--- src/rtl/fetch_pkg.sv ---
// Shared types and helpers for the instruction fetch unit.
package fetch_pkg;

    localparam int WORD_W = 16;

    typedef enum logic [2:0] {
        IDLE      = 3'd0,
        FETCH_INS = 3'd1,
        FETCH_EXT = 3'd2,
        ISSUE     = 3'd3,
        WAIT_PC   = 3'd4
    } fetch_state_t;

    // Number of words occupied by an instruction: 2 when its extension bit is set.
    function automatic logic [1:0] ins_len(input logic [WORD_W-1:0] word,
                                           input logic [3:0]        ext_bit);
        ins_len = word[ext_bit] ? 2'd2 : 2'd1;
    endfunction

endpackage

--- src/rtl/fetch_if.sv ---
// Program memory read port.
// Handshake: the master raises mem_req with a stable mem_addr and holds both
// until the slave answers with mem_ack; mem_rdata is only meaningful in the
// cycle mem_ack=1, and mem_ack is ignored whenever mem_req=0.
interface fetch_if;
    import fetch_pkg::*;

    logic              mem_req;
    logic [WORD_W-1:0] mem_addr;
    logic              mem_ack;
    logic [WORD_W-1:0] mem_rdata;

    modport master (output mem_req, mem_addr, input  mem_ack, mem_rdata);
    modport slave  (input  mem_req, mem_addr, output mem_ack, mem_rdata);

endinterface

--- src/rtl/fetch_next_pc.sv ---
// Combinational next-PC select: set_pc beats add_pc beats inc_pc.
module fetch_next_pc
    import fetch_pkg::*;
(
    input  logic [WORD_W-1:0] i_pc,
    input  logic [1:0]        i_len,
    input  logic [WORD_W-1:0] i_operand,
    input  logic              i_set,
    input  logic              i_add,
    input  logic              i_inc,
    output logic [WORD_W-1:0] o_next_pc,
    output logic              o_update
);

    logic [WORD_W-1:0] w_seq_pc;

    // Address of the word following the current instruction (wraps mod 2^16).
    assign w_seq_pc = i_pc + {{(WORD_W-2){1'b0}}, i_len};

    // Pick the new PC by fixed priority; hold the PC when nothing is asserted.
    always_comb begin
        o_next_pc = i_pc;
        o_update  = i_set | i_add | i_inc;
        if (i_set) begin
            o_next_pc = i_operand;
        end else if (i_add) begin
            o_next_pc = w_seq_pc + i_operand;
        end else if (i_inc) begin
            o_next_pc = w_seq_pc;
        end
    end

endmodule

--- src/rtl/fetch.sv ---
// Instruction fetch unit: reads an instruction word plus optional extension
// word, strobes them to decode, then waits for the PC-control result.
module fetch
    import fetch_pkg::*;
#(
    parameter logic [15:0] RESET_PC = 16'h0000,
    parameter int          EXT_BIT  = 15
)(
    input  logic              cpu_clk,
    input  logic              cpu_rst,
    input  logic              fetch_en,
    fetch_if.master           mem,
    output logic [WORD_W-1:0] ins,
    output logic [WORD_W-1:0] ext,
    output logic              ins_en,
    output logic [WORD_W-1:0] pc,
    output logic              busy,
    input  logic              set_pc,
    input  logic              add_pc,
    input  logic              inc_pc,
    input  logic [WORD_W-1:0] pc_operand,
    output fetch_state_t      dbg_state
);

    fetch_state_t      r_state;
    fetch_state_t      w_next_state;
    logic [WORD_W-1:0] r_pc;
    logic [WORD_W-1:0] r_ins;
    logic [WORD_W-1:0] r_ext;
    logic [WORD_W-1:0] w_next_pc;
    logic              w_update;
    logic [1:0]        w_len;
    logic              w_mem_req;
    logic [WORD_W-1:0] w_mem_addr;

    assign w_len = ins_len(r_ins, 4'(EXT_BIT));

    fetch_next_pc u_next_pc (
        .i_pc      (r_pc),
        .i_len     (w_len),
        .i_operand (pc_operand),
        .i_set     (set_pc),
        .i_add     (add_pc),
        .i_inc     (inc_pc),
        .o_next_pc (w_next_pc),
        .o_update  (w_update)
    );

    // State register plus capture of fetched words and PC updates.
    always_ff @(posedge cpu_clk or negedge cpu_rst) begin
        if (!cpu_rst) begin
            r_state <= IDLE;
            r_pc    <= RESET_PC;
            r_ins   <= '0;
            r_ext   <= '0;
        end else begin
            r_state <= w_next_state;
            case (r_state)
                FETCH_INS: begin
                    if (mem.mem_ack) begin
                        r_ins <= mem.mem_rdata;
                        if (!mem.mem_rdata[EXT_BIT]) begin
                            r_ext <= '0;
                        end
                    end
                end
                FETCH_EXT: begin
                    if (mem.mem_ack) begin
                        r_ext <= mem.mem_rdata;
                    end
                end
                WAIT_PC: begin
                    if (w_update) begin
                        r_pc <= w_next_pc;
                    end
                end
                default: ;
            endcase
        end
    end

    // Next-state and memory request decode; mem_req is purely state-derived
    // so an asynchronous reset drops it at once.
    always_comb begin
        w_next_state = r_state;
        w_mem_req    = 1'b0;
        w_mem_addr   = r_pc;
        case (r_state)
            IDLE: begin
                if (fetch_en) begin
                    w_next_state = FETCH_INS;
                end
            end
            FETCH_INS: begin
                w_mem_req = 1'b1;
                if (mem.mem_ack) begin
                    w_next_state = mem.mem_rdata[EXT_BIT] ? FETCH_EXT : ISSUE;
                end
            end
            FETCH_EXT: begin
                w_mem_req  = 1'b1;
                w_mem_addr = r_pc + 16'd1;
                if (mem.mem_ack) begin
                    w_next_state = ISSUE;
                end
            end
            ISSUE: begin
                w_next_state = WAIT_PC;
            end
            WAIT_PC: begin
                if (w_update) begin
                    w_next_state = fetch_en ? FETCH_INS : IDLE;
                end
            end
            default: begin
                w_next_state = IDLE;
            end
        endcase
    end

    assign mem.mem_req  = w_mem_req;
    assign mem.mem_addr = w_mem_addr;
    assign ins          = r_ins;
    assign ext          = r_ext;
    assign ins_en       = (r_state == ISSUE);
    assign pc           = r_pc;
    assign busy         = (r_state != IDLE);
    assign dbg_state    = r_state;

endmodule

--- src/flat_wrapper.sv ---
// flat-port wrapper written by rule: the top's interface ports become plain ports
module fetch_flat import fetch_pkg::*;
#(
    parameter logic [15:0] RESET_PC = 16'h0000,
    parameter int          EXT_BIT  = 15
)
  (cpu_clk, cpu_rst, fetch_en, ins, ext, ins_en, pc, busy, set_pc, add_pc, inc_pc, pc_operand, dbg_state, mem_mem_req, mem_mem_addr, mem_mem_ack, mem_mem_rdata);
  fetch_if mem_i ();
  input  logic cpu_clk;
  input  logic cpu_rst;
  input  logic fetch_en;
  output logic [WORD_W-1:0] ins;
  output logic [WORD_W-1:0] ext;
  output logic ins_en;
  output logic [WORD_W-1:0] pc;
  output logic busy;
  input  logic set_pc;
  input  logic add_pc;
  input  logic inc_pc;
  input  logic [WORD_W-1:0] pc_operand;
  output fetch_state_t dbg_state;
  output wire logic [$bits(mem_i.mem_req)-1:0] mem_mem_req;
  output wire logic [$bits(mem_i.mem_addr)-1:0] mem_mem_addr;
  input wire logic [$bits(mem_i.mem_ack)-1:0] mem_mem_ack;
  input wire logic [$bits(mem_i.mem_rdata)-1:0] mem_mem_rdata;
  assign mem_mem_req = mem_i.mem_req;
  assign mem_mem_addr = mem_i.mem_addr;
  assign mem_i.mem_ack = mem_mem_ack;
  assign mem_i.mem_rdata = mem_mem_rdata;
  fetch #(.RESET_PC(RESET_PC), .EXT_BIT(EXT_BIT)) u_core (.cpu_clk(cpu_clk), .cpu_rst(cpu_rst), .fetch_en(fetch_en), .mem(mem_i), .ins(ins), .ext(ext), .ins_en(ins_en), .pc(pc), .busy(busy), .set_pc(set_pc), .add_pc(add_pc), .inc_pc(inc_pc), .pc_operand(pc_operand), .dbg_state(dbg_state));
endmodule
--- config.mk ---
export PLATFORM = asap7
export DESIGN_NAME = fetch_flat
export DESIGN_NICKNAME = d
export VERILOG_FILES = /design/src/rtl/fetch_pkg.sv /design/src/rtl/fetch_if.sv /design/src/rtl/fetch_next_pc.sv /design/src/rtl/fetch.sv /design/src/flat_wrapper.sv
export SDC_FILE = /design/constraint.sdc
export NUM_CORES = 1
export LEC_CHECK = 0
export BUFFER_PORTS_ARGS = -buffer_cell BUFx2_ASAP7_75t_R
export CAP_MARGIN = 5
export CORE_ASPECT_RATIO = 0.6
export CORE_UTILIZATION = 49
export CORNER = WC
export CTS_BUF_LIST = BUFx8_ASAP7_75t_R
export DETAILED_ROUTE_END_ITERATION = 8
export PLACE_DENSITY_LB_ADDON = 0.05
export SYNTH_ARGS = -nofsm -noshare
export SYNTH_HDL_FRONTEND = slang
export SYNTH_SLANG_ARGS = --single-unit
--- constraint.sdc ---
# times in ps, capacitances in fF
create_clock -name cpu_clk -period 785 [get_ports cpu_clk]
set_input_delay 196.25 -clock cpu_clk [delete_from_list [all_inputs] [get_ports cpu_clk]]
set_output_delay 196.25 -clock cpu_clk [all_outputs]
set_load 3 [all_outputs]
# Word-level counts from Yosys, hierarchy flattened
# Cells that the tools add are included.
# word_totals
regBits	51
latch_bits	0
mem_bits_rw	0
romBits	0
out_inout_bits	70
memories	0
# op_classes
add_sub_neg	3
n_mul	0
n_div	0
order_cmp	0
eq_ne	9
shift	0
muxes	17
n_bitwise	2
n_reduce_logical	9
# ops
cell	count
two-way mux 16 bit	7
one-hot mux 16 bit (2 select lines)	1
adder 16 x 1 -> 16 bit (second input constant)	1
adder 16 bit	1
adder 16 x 2 -> 16 bit	1
one-hot mux 3 bit (5 select lines)	1
two-way mux 3 bit	4
inequality test 2 bit (second input constant)	5
AND reduction 4 bit	2
== test 3 x 2 -> 1 bit (second input constant)	2
nonzero test 3 bit	2
== test 3 x 1 -> 1 bit (second input constant)	1
== test 3 bit (second input constant)	1
zero test 3 bit	1
two-way mux 1 bit	3
AND reduction 3 bit	1
two-way mux 2 bit	1
OR 1 bit	2
AND reduction 2 bit	1
nonzero test 2 bit	1
OR reduction 2 bit	1

# Logic depth before layout (Yosys ltp)
# Gate-level depths: netlist of the first run.
# logic_depth
word_depth	5
depth_mapped	14
depth_no_buf	13

# Modules after synthesis
# Synthesis of the first run repeated with hierarchy kept, for this count alone.
# unflattened
cells_unflattened	610
hier_area_um2	73.046
# by_module_without_submodules
module	n_inst	cells_each	area_per_inst_um2	seq_area_each_um2
fetch	1	276	38.258	19.333
fetch_next_pc	1	334	34.788	0.000

# Worst setup path after synthesis of the first run
# OpenSTA, ideal clock, no wires.
# synth_path
path_kind	reg2out
start	reg u_core.r_state[2], in the netlist u_core.dbg_state[2]
end	out mem_mem_addr[11]
arrival_time_ps	605.1
required_ps	588.8
path_slack_ps	-16.3
path_stages_with_launch	11
path_buffers	1
cell_sequence	DFFASRHQNx1 > BUFx2 > INVx1 > OR5x1 > OR3x1 > OR2x2 > OR3x1 > OR2x2 > OR3x1 > OR2x2 > XNOR2x2
# synth_between
elab_chain_cells	2
# synth_lines
item	line	text
from (decl)	fetch.sv:25	fetch_state_t r_state;
from (signal assigned)	fetch.sv:57	r_state <= w_next_state;
== test 3 x 2 -> 1 bit	fetch.sv:88	case (r_state)
two-way mux 16 bit	fetch.sv:88	
to (decl)	flat_wrapper.sv:23	output wire logic [$bits(mem_i.mem_addr)-1:0] mem_mem_addr;
# Every way passes these cells.

# Worst setup path in the final report of the first run
# layout_path
start	reg u_core.r_state[0], in the netlist u_core.dbg_state[0]
end	out mem_mem_addr[11]
# Same word-level chain as after synthesis.

==> results.md, run 1 <==
- Hold crit path type: reg -> reg
- Outcome: complete, but fails checks
- Max-slew violation count: 0
- Worst-case clock buffer depth: 2
- Final net count: 763
- Power density normalized to cell area: 7310 nW/um^2
- Critical path cell sequence: INVx2 > OR5x1 > OR3x1 > OR2x2 > OR3x1 > OR2x2 > OR3x1 > OR2x2 > XNOR2x2 > BUFx6f
- Crit Path Max Fanout: 2
- Post-synth top flop: DFFASRHQNx1_ASAP7_75t_R
- Clock transition at the register clock pins on the worst setup and hold paths after CTS: 29 ps
- Register bit total from synthesis: 51
- Final Hold Viols: 0
- Clock Latency Late Sink: 71 ps
- Number of global-route vias before repair: 5206
- Count of synthesis-stage warnings from yosys: 1
- Actual transition at the worst max-transition pin: 247 ps
- Drt pass-1 iters: 4
- Cell area after synthesis: 68.8 sq um
- H-tree depth: 2
- Maximum number of pins on one net before global-route repair: 36
- Cells after Synth: 569
- DRC violation count after routing: 0
- Worst path arrival time: 596 ps
- First-pass GRT wire length: 2.73 mm
- Clock tree from TritonCTS: done
- Portion of the clock cycle consumed by the worst path in the final layout: 1.01
- Fraction of final layout cells sized beyond drive strength 1: 0.390
- Upper clock frequency limit: 1260 MHz
- Number of inserted diodes: 0
- Input/output buffers: 108
- Die X-Extent: 17.3 um
- Drt total wl: 1.78 mm
- Ranking of synthesized cells by area: DFFASRHQNx1_ASAP7_75t_R, XNOR2x2_ASAP7_75t_R, AO21x1_ASAP7_75t_R, INVx1_ASAP7_75t_R, BUFx2_ASAP7_75t_R
- Setup ws final: -7.40 ps
- VDD IR max: 2140 uV
- CP max stage cell: DFFASRHQNx1_ASAP7_75t_R
- Leakage: 798 nW
- Via/cell ratio: 7.59
- FFs w/ async S/R, synth: 1.00
- Die area: 193 sq um
- Worst EP required: 589 ps
- Initial Util: 0.507
- Crit start category: flop
- Fill cells: 792
- Final core utilization: 0.598
- Cell row count: 33
- Relative slew margins: 0.229
- Final number of setup-violating endpoints: 3
- Core Box Area: 136 sq um
- # Max-Cap Violations: 0
- Detail Route Antenna Nets: 0
- Total number of vias: 5990
- Delay of the slowest cell on the worst path: 95 ps
- Worst hold margin: 98.8 ps
- Initial drt markers: 154
- RSZ-0062 raised after global routing: true
- Die boundary height: 11.2 um
- Critical path endpoint category: output port
- Shortest clock period the worst path allows after layout: 792 ps
- Number of buffers added by the clock tree synthesis step: 5
- Violated checks: setup timing
- Post-Synthesis Mean Instance Area: 0.121 sq um
- Synth area leader: DFFASRHQNx1_ASAP7_75t_R
- Final global-route overflow total: 0
- Average routed wire per standard cell: 2.26 um
- Root Buffer: BUFx8_ASAP7_75t_R
- Post-synthesis sequential area ratio: 0.281
- Layout overhead on the synthesized area: 17.8%
- Worst-case clock skew: 3.63 ps
- Number of distinct standard cells referenced by the synthesized netlist: 36
- I/O pins: 109
- Routability congestion estimate: 0.598
- Critical Setup Path Class: reg -> out
- Yosys top cell area share: 0.281
- Overall track demand over capacity in global routing: 0.111
- HPWL after DPL: 1.42 mm
- CTS sink count: 51
==> placed cells by master, fill, tap and decap left out, types with 29 or more instances in the layout <==
cell type                instances
AO21x1_ASAP7_75t_R              62
BUFx2_ASAP7_75t_R              139
DFFASRHQNx1_ASAP7_75t_R         51
XNOR2x2_ASAP7_75t_R             39
OR3x1_ASAP7_75t_R               31
NOR2x1_ASAP7_75t_R              30
AND3x1_ASAP7_75t_R              29
INVx1_ASAP7_75t_R               77
TIEHIx1_ASAP7_75t_R             51
==> cell usage after synthesis (2+ instances only) <==
library cell	number
AOI221x1_ASAP7_75t_R	2
OR4x1_ASAP7_75t_R	12
OR5x1_ASAP7_75t_R	3
OR3x1_ASAP7_75t_R	31
NOR2x1_ASAP7_75t_R	30
MAJx2_ASAP7_75t_R	5
NAND2x1_ASAP7_75t_R	21
AND3x1_ASAP7_75t_R	29
AO32x1_ASAP7_75t_R	20
BUFx2_ASAP7_75t_R	44
DFFASRHQNx1_ASAP7_75t_R	51
AND2x2_ASAP7_75t_R	24
AND4x1_ASAP7_75t_R	8
OR2x2_ASAP7_75t_R	14
OA211x2_ASAP7_75t_R	10
OAI21x1_ASAP7_75t_R	17
OA21x2_ASAP7_75t_R	24
AO21x1_ASAP7_75t_R	62
AOI211x1_ASAP7_75t_R	2
AO22x1_ASAP7_75t_R	2
XOR2x2_ASAP7_75t_R	6
AO221x1_ASAP7_75t_R	8
XNOR2x2_ASAP7_75t_R	39
AOI21x1_ASAP7_75t_R	9
AND5x1_ASAP7_75t_R	2
NAND3x1_ASAP7_75t_R	2
OA31x2_ASAP7_75t_R	4
BUFx6f_ASAP7_75t_R	2
INVx1_ASAP7_75t_R	79
==> layout make-up <==
class | instances | area [sq um] | share of cell area
Multi-Input combinational cell | 392 | 42.5 | 0.524
Sequential cell | 51 | 19.3 | 0.238
Timing Repair Buffer | 143 | 10.6 | 0.131
Inverter | 79 | 3.48 | 0.0430
Tie cell | 51 | 2.23 | 0.0275
Tap cell | 66 | 1.92 | 0.0237
Clock buffer | 5 | 0.875 | 0.0108
Clock inverter | 2 | 0.160 | 0.00198
==> cell families after synthesis <==
logic type,synth area share
buffers and inverters,0.101
AND/OR/NAND/NOR,0.235
other,0.000636
adder cells (fa/ha/maj),0.0125
XOR/XNOR,0.105
AO/OA/AOI/OAI,0.265
flip-flops,0.281
==> state kept, by name, indices dropped and copies added (netlist names) <==
signal and count:
u_core.ins 16, u_core.ext 16, u_core.pc 16, u_core.dbg_state 3
==> layer usage <==
metal | GRT usage | up-vias | wire length (um)
M1 | - | 2206 | -
M7 | 0 | - | 0
M5 | 0.0202 | 0 | 58
M3 | 0.182 | 479 | 714
M2 | 0.305 | 3226 | 752
M4 | 0.0366 | 79 | 256
M6 | 0 | 0 | 0
==> worst max-delay path, delay by kind of cell (launching register included) <==
| family | cells | cell delay [ps] |
|---|---|---|
| and+or+nand+nor | 7 | 342 |
| DFF | 1 | 95 |
| xor gates and xnor gates | 1 | 45 |
| buffers and inverters | 2 | 42 |
==> power breakdown <==
| group | switching, mW | internal (mW) | total, mW | leakage [nW] |
|---|---|---|---|---|
| registers | 0.0202 | 0.0996 | 0.120 | 119 |
| clock network | 0.0205 | 0.0180 | 0.0385 | 19.0 |
| logic | 0.223 | 0.210 | 0.434 | 660 |
| total | 0.264 | 0.327 | 0.592 | 798 |
==> per-stage QoR <==
step	total power, mW	setup TNS, ps	setup slack [ps]	cell area, sq um	instances
2_1_floorplan	0.471	0	0.118	71.0	619
3_3_place_gp	0.544	0	15.3	79.4	775
3_5_place_dp	0.547	0	13.4	79.4	775
4_1_cts	0.591	-13.4	-7.34	81.0	788
5_1_grt	0.615	-76.1	-20.6	81.1	789
6_report	0.592	-14.6	-7.40	81.1	789
==> path summary, 6_finish.rpt <==
check                                           startpoint                         end  slack (ps)  cells after the start
min                             u_core.ext[10]$_DFFE_PN0P_  u_core.ext[10]$_DFFE_PN0P_          99                      2
min in group asynchronous                          cpu_rst   u_core.ins[8]$_DFFE_PN0P_         171                      1
min reg2reg                     u_core.ext[10]$_DFFE_PN0P_  u_core.ext[10]$_DFFE_PN0P_          99                      2
max reg2reg                       u_core.pc[0]$_DFFE_PN0P_    u_core.pc[8]$_DFFE_PN0P_          40                     14
max in group asynchronous                          cpu_rst    u_core.pc[7]$_DFFE_PN0P_         442                      2
max                        u_core.dbg_state[0]$_DFFE_PN0P_            mem_mem_addr[11]          -7                     10
==> what timing repair did <==
| item | in CTS | in global routing |
|---|---|---|
| hold buffers | 0 | 0 |
| setup endpoints to repair | 7 | 6 |
| pin swaps | 4 | 0 |
| setup buffers | 6 | 1 |
| endpoints found under the hold margin | 0 | 0 |
| resized for setup | 6 | 0 |
Power figures use the tool's default switching activity.
==> inputs of run 2 (changes only) <==
--- a/config.mk
+++ b/config.mk
@@ -16,3 +16,4 @@
 export SYNTH_ARGS = -nofsm -noshare
 export SYNTH_HDL_FRONTEND = slang
 export SYNTH_SLANG_ARGS = --single-unit
+export TNS_END_PERCENT = 20
==> run 2 against run 1 <==
Against the previous run:
- the flow still finishes with violations (setup timing)
- clock power is essentially flat
- sequential share of layout area hardly changed
- cell area about the same
- maximum frequency about the same
- largest cell class unchanged
==> results.md, run 2 (synthesized netlist as in run 1, its figures left out) <==
- Clock tree from TritonCTS: done
- Initial Util: 0.507
- Overall track demand over capacity in global routing: 0.111
- Die X-Extent: 17.3 um
- Leakage: 797 nW
- Drt total wl: 1.78 mm
- Outcome: complete, but fails checks
- Final Hold Viols: 0
- Drt pass-1 iters: 4
- Detail Route Antenna Nets: 0
- Leading cell types in the layout, fill and taps excluded: BUFx2_ASAP7_75t_R, INVx1_ASAP7_75t_R, AO21x1_ASAP7_75t_R
- Relative slew margins: 0.221
- Via/cell ratio: 7.59
- Cell row count: 33
- Actual transition at the worst max-transition pin: 249 ps
- CTS sink count: 51
- Worst-case clock buffer depth: 2
- Sum Neg Setup Slack: -13.2 ps
- Placed cells: 775
- Shortest clock period the worst path allows after layout: 792 ps
- Max-slew violation count: 0
- Worst path arrival time: 596 ps
- Upper clock frequency limit: 1260 MHz
- Number of inserted diodes: 0
- Most frequent standard cell in the layout excluding fill and tap cells: BUFx2_ASAP7_75t_R
- Initial drt markers: 147
- Post-CTS Hold Fix Bufs: 0
- Crit Path Max Fanout: 2
- Delay of the slowest cell on the worst path: 95 ps
- Die boundary height: 11.2 um
- First-pass GRT wire length: 2.73 mm
- Post-route insts no fill: 788
- CP Buf/Inv Count: 2
- Average routed wire per standard cell: 2.26 um
- Routability congestion estimate: 0.598
- Crit start category: flop
- CP max stage cell: DFFASRHQNx1_ASAP7_75t_R
- Root Buffer: BUFx8_ASAP7_75t_R
- Top Family by Delay on Critical Path: simple AND/OR/NAND/NOR gates
- Clock transition at the register clock pins on the worst setup and hold paths after CTS: 28 ps
- Fraction of final layout cells sized beyond drive strength 1: 0.389
- H-tree depth: 2
- Final number of setup-violating endpoints: 2
- Die area: 193 sq um
- Worst-case clock skew: 3.75 ps
- VDD IR max: 2150 uV
- Final net count: 762
- Total number of vias: 5979
- Number of buffers added by the clock tree synthesis step: 5
- HPWL after DPL: 1.42 mm
- Final global-route overflow total: 0
- Power density normalized to cell area: 7300 nW/um^2
- RSZ-0062 raised after global routing: true
- Maximum number of pins on one net before global-route repair: 36
- Hold crit path type: reg -> reg
- Number of global-route vias before repair: 5206
- Setup Slack @ Placement: 13.4 ps
- Setup ws final: -6.84 ps
- Worst hold margin: 98.9 ps
- Layout overhead on the synthesized area: 17.7%
- Critical path cell sequence: INVx2 > OR5x1 > OR3x1 > OR2x2 > OR3x1 > OR2x2 > OR3x1 > OR2x2 > XNOR2x2 > BUFx6f
- DRC violation count after routing: 0
- I/O pins: 109
- Critical path endpoint category: output port
- # Max-Cap Violations: 0
- Critical Setup Path Class: reg -> out
- Portion of the clock cycle consumed by the worst path in the final layout: 1.01
- Violated checks: setup timing
- Core Box Area: 136 sq um
- Input/output buffers: 108
- Clock Latency Late Sink: 71 ps
- Worst EP required: 589 ps
-- run 2: changes by cell type in the layout (fill, tap and decap cells not counted), sizes merged --
cell	previous run	this run
BUF	148	147
-- run 2: worst paths after layout --
path                                                      start                          to  slack (ps)  cells after the start
min in group asynchronous                               cpu_rst   u_core.ins[8]$_DFFE_PN0P_         173                      1
max in group asynchronous                               cpu_rst    u_core.pc[7]$_DFFE_PN0P_         443                      2
worst max-delay path            u_core.dbg_state[0]$_DFFE_PN0P_            mem_mem_addr[11]          -7                     10
worst min register to register       u_core.ext[10]$_DFFE_PN0P_  u_core.ext[10]$_DFFE_PN0P_          99                      2
worst min-delay path                 u_core.ext[10]$_DFFE_PN0P_  u_core.ext[10]$_DFFE_PN0P_          99                      2
worst max register to register         u_core.pc[0]$_DFFE_PN0P_    u_core.pc[8]$_DFFE_PN0P_          40                     14
-- run 2: final cells by class --
class	instances	area (sq um)
clock buffer	5	0.875
clock inverter	2	0.160
fill	792	54.7
inverter	79	3.48
multi-input combinational	392	42.5
sequential	51	19.3
tap	66	1.92
tie	51	2.23
timing repair buffer	142	10.5
-- run 2: timing repair --
action                                  4_1_cts  5_1_grt
endpoints found under the setup margin        7        6
pin swaps                                     4        0
setup buffers                                 6        0
gates resized for setup                       6        0
-- run 2: power breakdown --
group	switching (mW)	internal, mW	total (mW)
Combinational	0.223	0.209	0.433
Sequential	0.0203	0.0996	0.120
Clock	0.0206	0.0180	0.0386
Total	0.264	0.327	0.592
-- run 2: worst reg2reg max path, stage delays in order, from the launching register on --
cell and delay (ps):
DFFASRHQNx1_ASAP7_75t_R 96, BUFx2_ASAP7_75t_R 44, NAND2x1_ASAP7_75t_R 36, XNOR2x2_ASAP7_75t_R 64, INVx1_ASAP7_75t_R 20, FAx1_ASAP7_75t_R 38
AND2x2_ASAP7_75t_R 44, OA221x2_ASAP7_75t_R 54, OR4x1_ASAP7_75t_R 63, OA211x2_ASAP7_75t_R 70, AO21x1_ASAP7_75t_R 40, XNOR2x2_ASAP7_75t_R 42
AND2x2_ASAP7_75t_R 29, XNOR2x2_ASAP7_75t_R 53, AOI221x1_ASAP7_75t_R 21
-- run 2: metal layers --
metal  track usage  vias up  routed length [um]
M1               -     2204                   -
M4          0.0366       77                 243
M2           0.305     3224                 764
M7               0        -                   0
M6               0        0                   2
M5          0.0202        2                  57
M3           0.182      472                 713
-- run 2: metrics by stage --
step	utilization	cell area, sq um	total power [mW]
after global routing	0.597	81.0	0.615
final	0.597	81.0	0.592
after CTS	0.597	81.0	0.591
after detailed placement	0.585	79.4	0.547
after floorplan	-	71.0	0.471
after global placement	0.585	79.4	0.544
==> inputs of run 3 (changes only) <==
--- a/config.mk
+++ b/config.mk
@@ -12,6 +12,8 @@
 export CORNER = WC
 export CTS_BUF_LIST = BUFx8_ASAP7_75t_R
 export DETAILED_ROUTE_END_ITERATION = 8
+export GPL_TIMING_DRIVEN = 0
+export MAX_ROUTING_LAYER = M5
 export PLACE_DENSITY_LB_ADDON = 0.05
 export SYNTH_ARGS = -nofsm -noshare
 export SYNTH_HDL_FRONTEND = slang
==> run 3 against run 2 <==
Against the previous run:
- global-route usage up 3.7 points
- die area did not move
- total power grew 4.0%
- cell area is 4.2% higher
- worst setup slack worse by 59 ps
- hold slack better by 7.8 ps
- first-iteration DRC count rose by 44%
- final cell count rose by 3.3%
- the flow still finishes with violations (setup timing)
- clock power rose by 12%
- critical path type unchanged
==> results.md, run 3 (synthesized netlist as in run 1, its figures left out) <==
- Shortest clock period the worst path allows after layout: 851 ps
- Worst-case clock skew: 4.58 ps
- Core Box Area: 136 sq um
- Average routed wire per standard cell: 2.24 um
- Total power: 0.615 mW
- Actual transition at the worst max-transition pin: 226 ps
- Internal Dissipation: 0.343 mW
- I/O pins: 109
- Total number of vias: 6095
- Outcome: complete, but fails checks
- Number of buffers added by the clock tree synthesis step: 5
- Worst path arrival time: 654 ps
- Crit start category: flop
- Fraction of final layout cells sized beyond drive strength 1: 0.414
- Leakage: 871 nW
- Setup Slack @ Placement: -81.6 ps
- Most frequent standard cell in the layout excluding fill and tap cells: BUFx2_ASAP7_75t_R
- Cell row count: 33
- Die boundary height: 11.2 um
- Die area: 193 sq um
- H-tree depth: 2
- RSZ-0062 raised after global routing: true
- Area of all placed cells without fillers: 84.4 sq um
- Setup ws final: -65.5 ps
- Critical Setup Path Class: reg -> out
- Clock Latency Late Sink: 73 ps
- Reported net switching power: 0.271 mW
- Cell area after placement: 81.0 sq um
- Share of total power consumed by net switching: 0.441
- Sequential share of power: 0.188
- Initial Util: 0.507
- CTS sink count: 51
- Relative slew margins: 0.293
- VDD IR max: 2060 uV
- Overall track demand over capacity in global routing: 0.147
- Leading cell types in the layout, fill and taps excluded: BUFx2_ASAP7_75t_R, INVx1_ASAP7_75t_R, AO21x1_ASAP7_75t_R
- Clock transition at the register clock pins on the worst setup and hold paths after CTS: 32 ps
- Violated checks: setup timing
- First-pass GRT wire length: 2.78 mm
- Initial drt markers: 211
- Upper clock frequency limit: 1180 MHz
- Layout overhead on the synthesized area: 22.7%
- Input/output buffers: 106
- Final global-route overflow total: 0
- Power density normalized to cell area: 7290 nW/um^2
- Detail Route Antenna Nets: 0
- Portion of the clock cycle consumed by the worst path in the final layout: 1.08
- Maximum number of pins on one net before global-route repair: 30
- Sum Neg Setup Slack: -441 ps
- Die X-Extent: 17.3 um
- Via/cell ratio: 7.49
- Number of global-route vias before repair: 5369
- Final number of setup-violating endpoints: 12
- # Max-Cap Violations: 0
- Clock tree from TritonCTS: done
- Final net count: 787
- Crit Path Max Fanout: 4
- Routability congestion estimate: 0.657
- Root Buffer: BUFx8_ASAP7_75t_R
- Hold crit path type: reg -> reg
- Clock network fraction of design power: 0.071
- Final Hold Viols: 0
- Max-slew violation count: 0
- Relative contribution of combinational cells to total power: 0.741
- Worst EP required: 589 ps
- Drt total wl: 1.82 mm
- Drt pass-1 iters: 4
- Number of inserted diodes: 0
- DRC violation count after routing: 0
- Worst-case clock buffer depth: 2
- Critical path endpoint category: output port
- HPWL after DPL: 1.43 mm
- Final core utilization: 0.622
-- run 3: cell types whose count changed in the layout (fill, tap and decap cells not counted), sizes merged --
| cell | change |
|---|---|
| BUF | +25 |
| CKINVDC | +1 |
-- run 3: layout make-up --
class | count | area [sq um]
tap | 66 | 1.92
timing repair buffer | 121 | 9.72
clock inverter | 3 | 0.554
inverter | 79 | 3.48
multi-input combinational | 392 | 42.7
buffer | 46 | 3.60
fill | 769 | 51.3
sequential | 51 | 19.3
clock buffer | 5 | 0.875
tie | 51 | 2.23
-- run 3: layer usage --
metal  part of all wire  vias up  global-route usage  wire length, um
M1                    -     2255                   -                -
M2                 0.43     3280               0.305              781
M3                 0.40      477               0.190              735
M4                 0.13       83              0.0350              229
M5                0.041        0              0.0265               75
M6                    0        0                   -                0
M7                    0        -                   -                0
-- run 3: worst max-delay path, stage by stage, from the launching register on --
cell	delay, ps
DFFASRHQNx1_ASAP7_75t_R	102
BUFx6f_ASAP7_75t_R	37
OR5x1_ASAP7_75t_R	76
OR3x1_ASAP7_75t_R	58
OR2x2_ASAP7_75t_R	43
OR3x2_ASAP7_75t_R	60
OR2x6_ASAP7_75t_R	46
OR3x1_ASAP7_75t_R	48
OR2x2_ASAP7_75t_R	39
XNOR2x2_ASAP7_75t_R	45
BUFx6f_ASAP7_75t_R	26
-- run 3: power by group through the flow --
stage / Sequential, mW / Combinational (mW) / Clock (mW)
global route: 0.118 / 0.475 / 0.0458
CTS: 0.116 / 0.451 / 0.0440
finish: 0.116 / 0.456 / 0.0434
detailed placement: 0.118 / 0.439 / 0
global placement: 0.118 / 0.435 / 0
floorplan: 0.116 / 0.355 / 0
-- run 3: stage by stage --
| step | std cells | hold WS, ps |
|---|---|---|
| after CTS | 811 | 108 |
| final | 814 | 107 |
| after detailed placement | 792 | 108 |
| after global routing | 814 | 112 |
| after global placement | 791 | 107 |
| after floorplan | 619 | 107 |
-- run 3: path summary, 6_finish.rpt --
check	startpoint	endpoint	slack (ps)	depth (start not counted)
max	u_core.pc[1]$_DFFE_PN0P_	mem_mem_addr[11]	-66	10
min	u_core.ext[15]$_DFFE_PN0P_	u_core.ext[15]$_DFFE_PN0P_	107	2
max in group asynchronous	cpu_rst	u_core.pc[7]$_DFFE_PN0P_	555	2
min reg2reg	u_core.ext[15]$_DFFE_PN0P_	u_core.ext[15]$_DFFE_PN0P_	107	2
min in group asynchronous	cpu_rst	u_core.ins[8]$_DFFE_PN0P_	128	1
max reg2reg	u_core.pc[0]$_DFFE_PN0P_	u_core.pc[8]$_DFFE_PN0P_	-30	15
-- run 3: timing repair --
item,CTS,global route
endpoints found under the setup margin,10,17
hold endpoints to repair,0,0
pin swaps,6,2
setup buffers,11,3
hold buffers,0,0
gates resized for setup,17,11
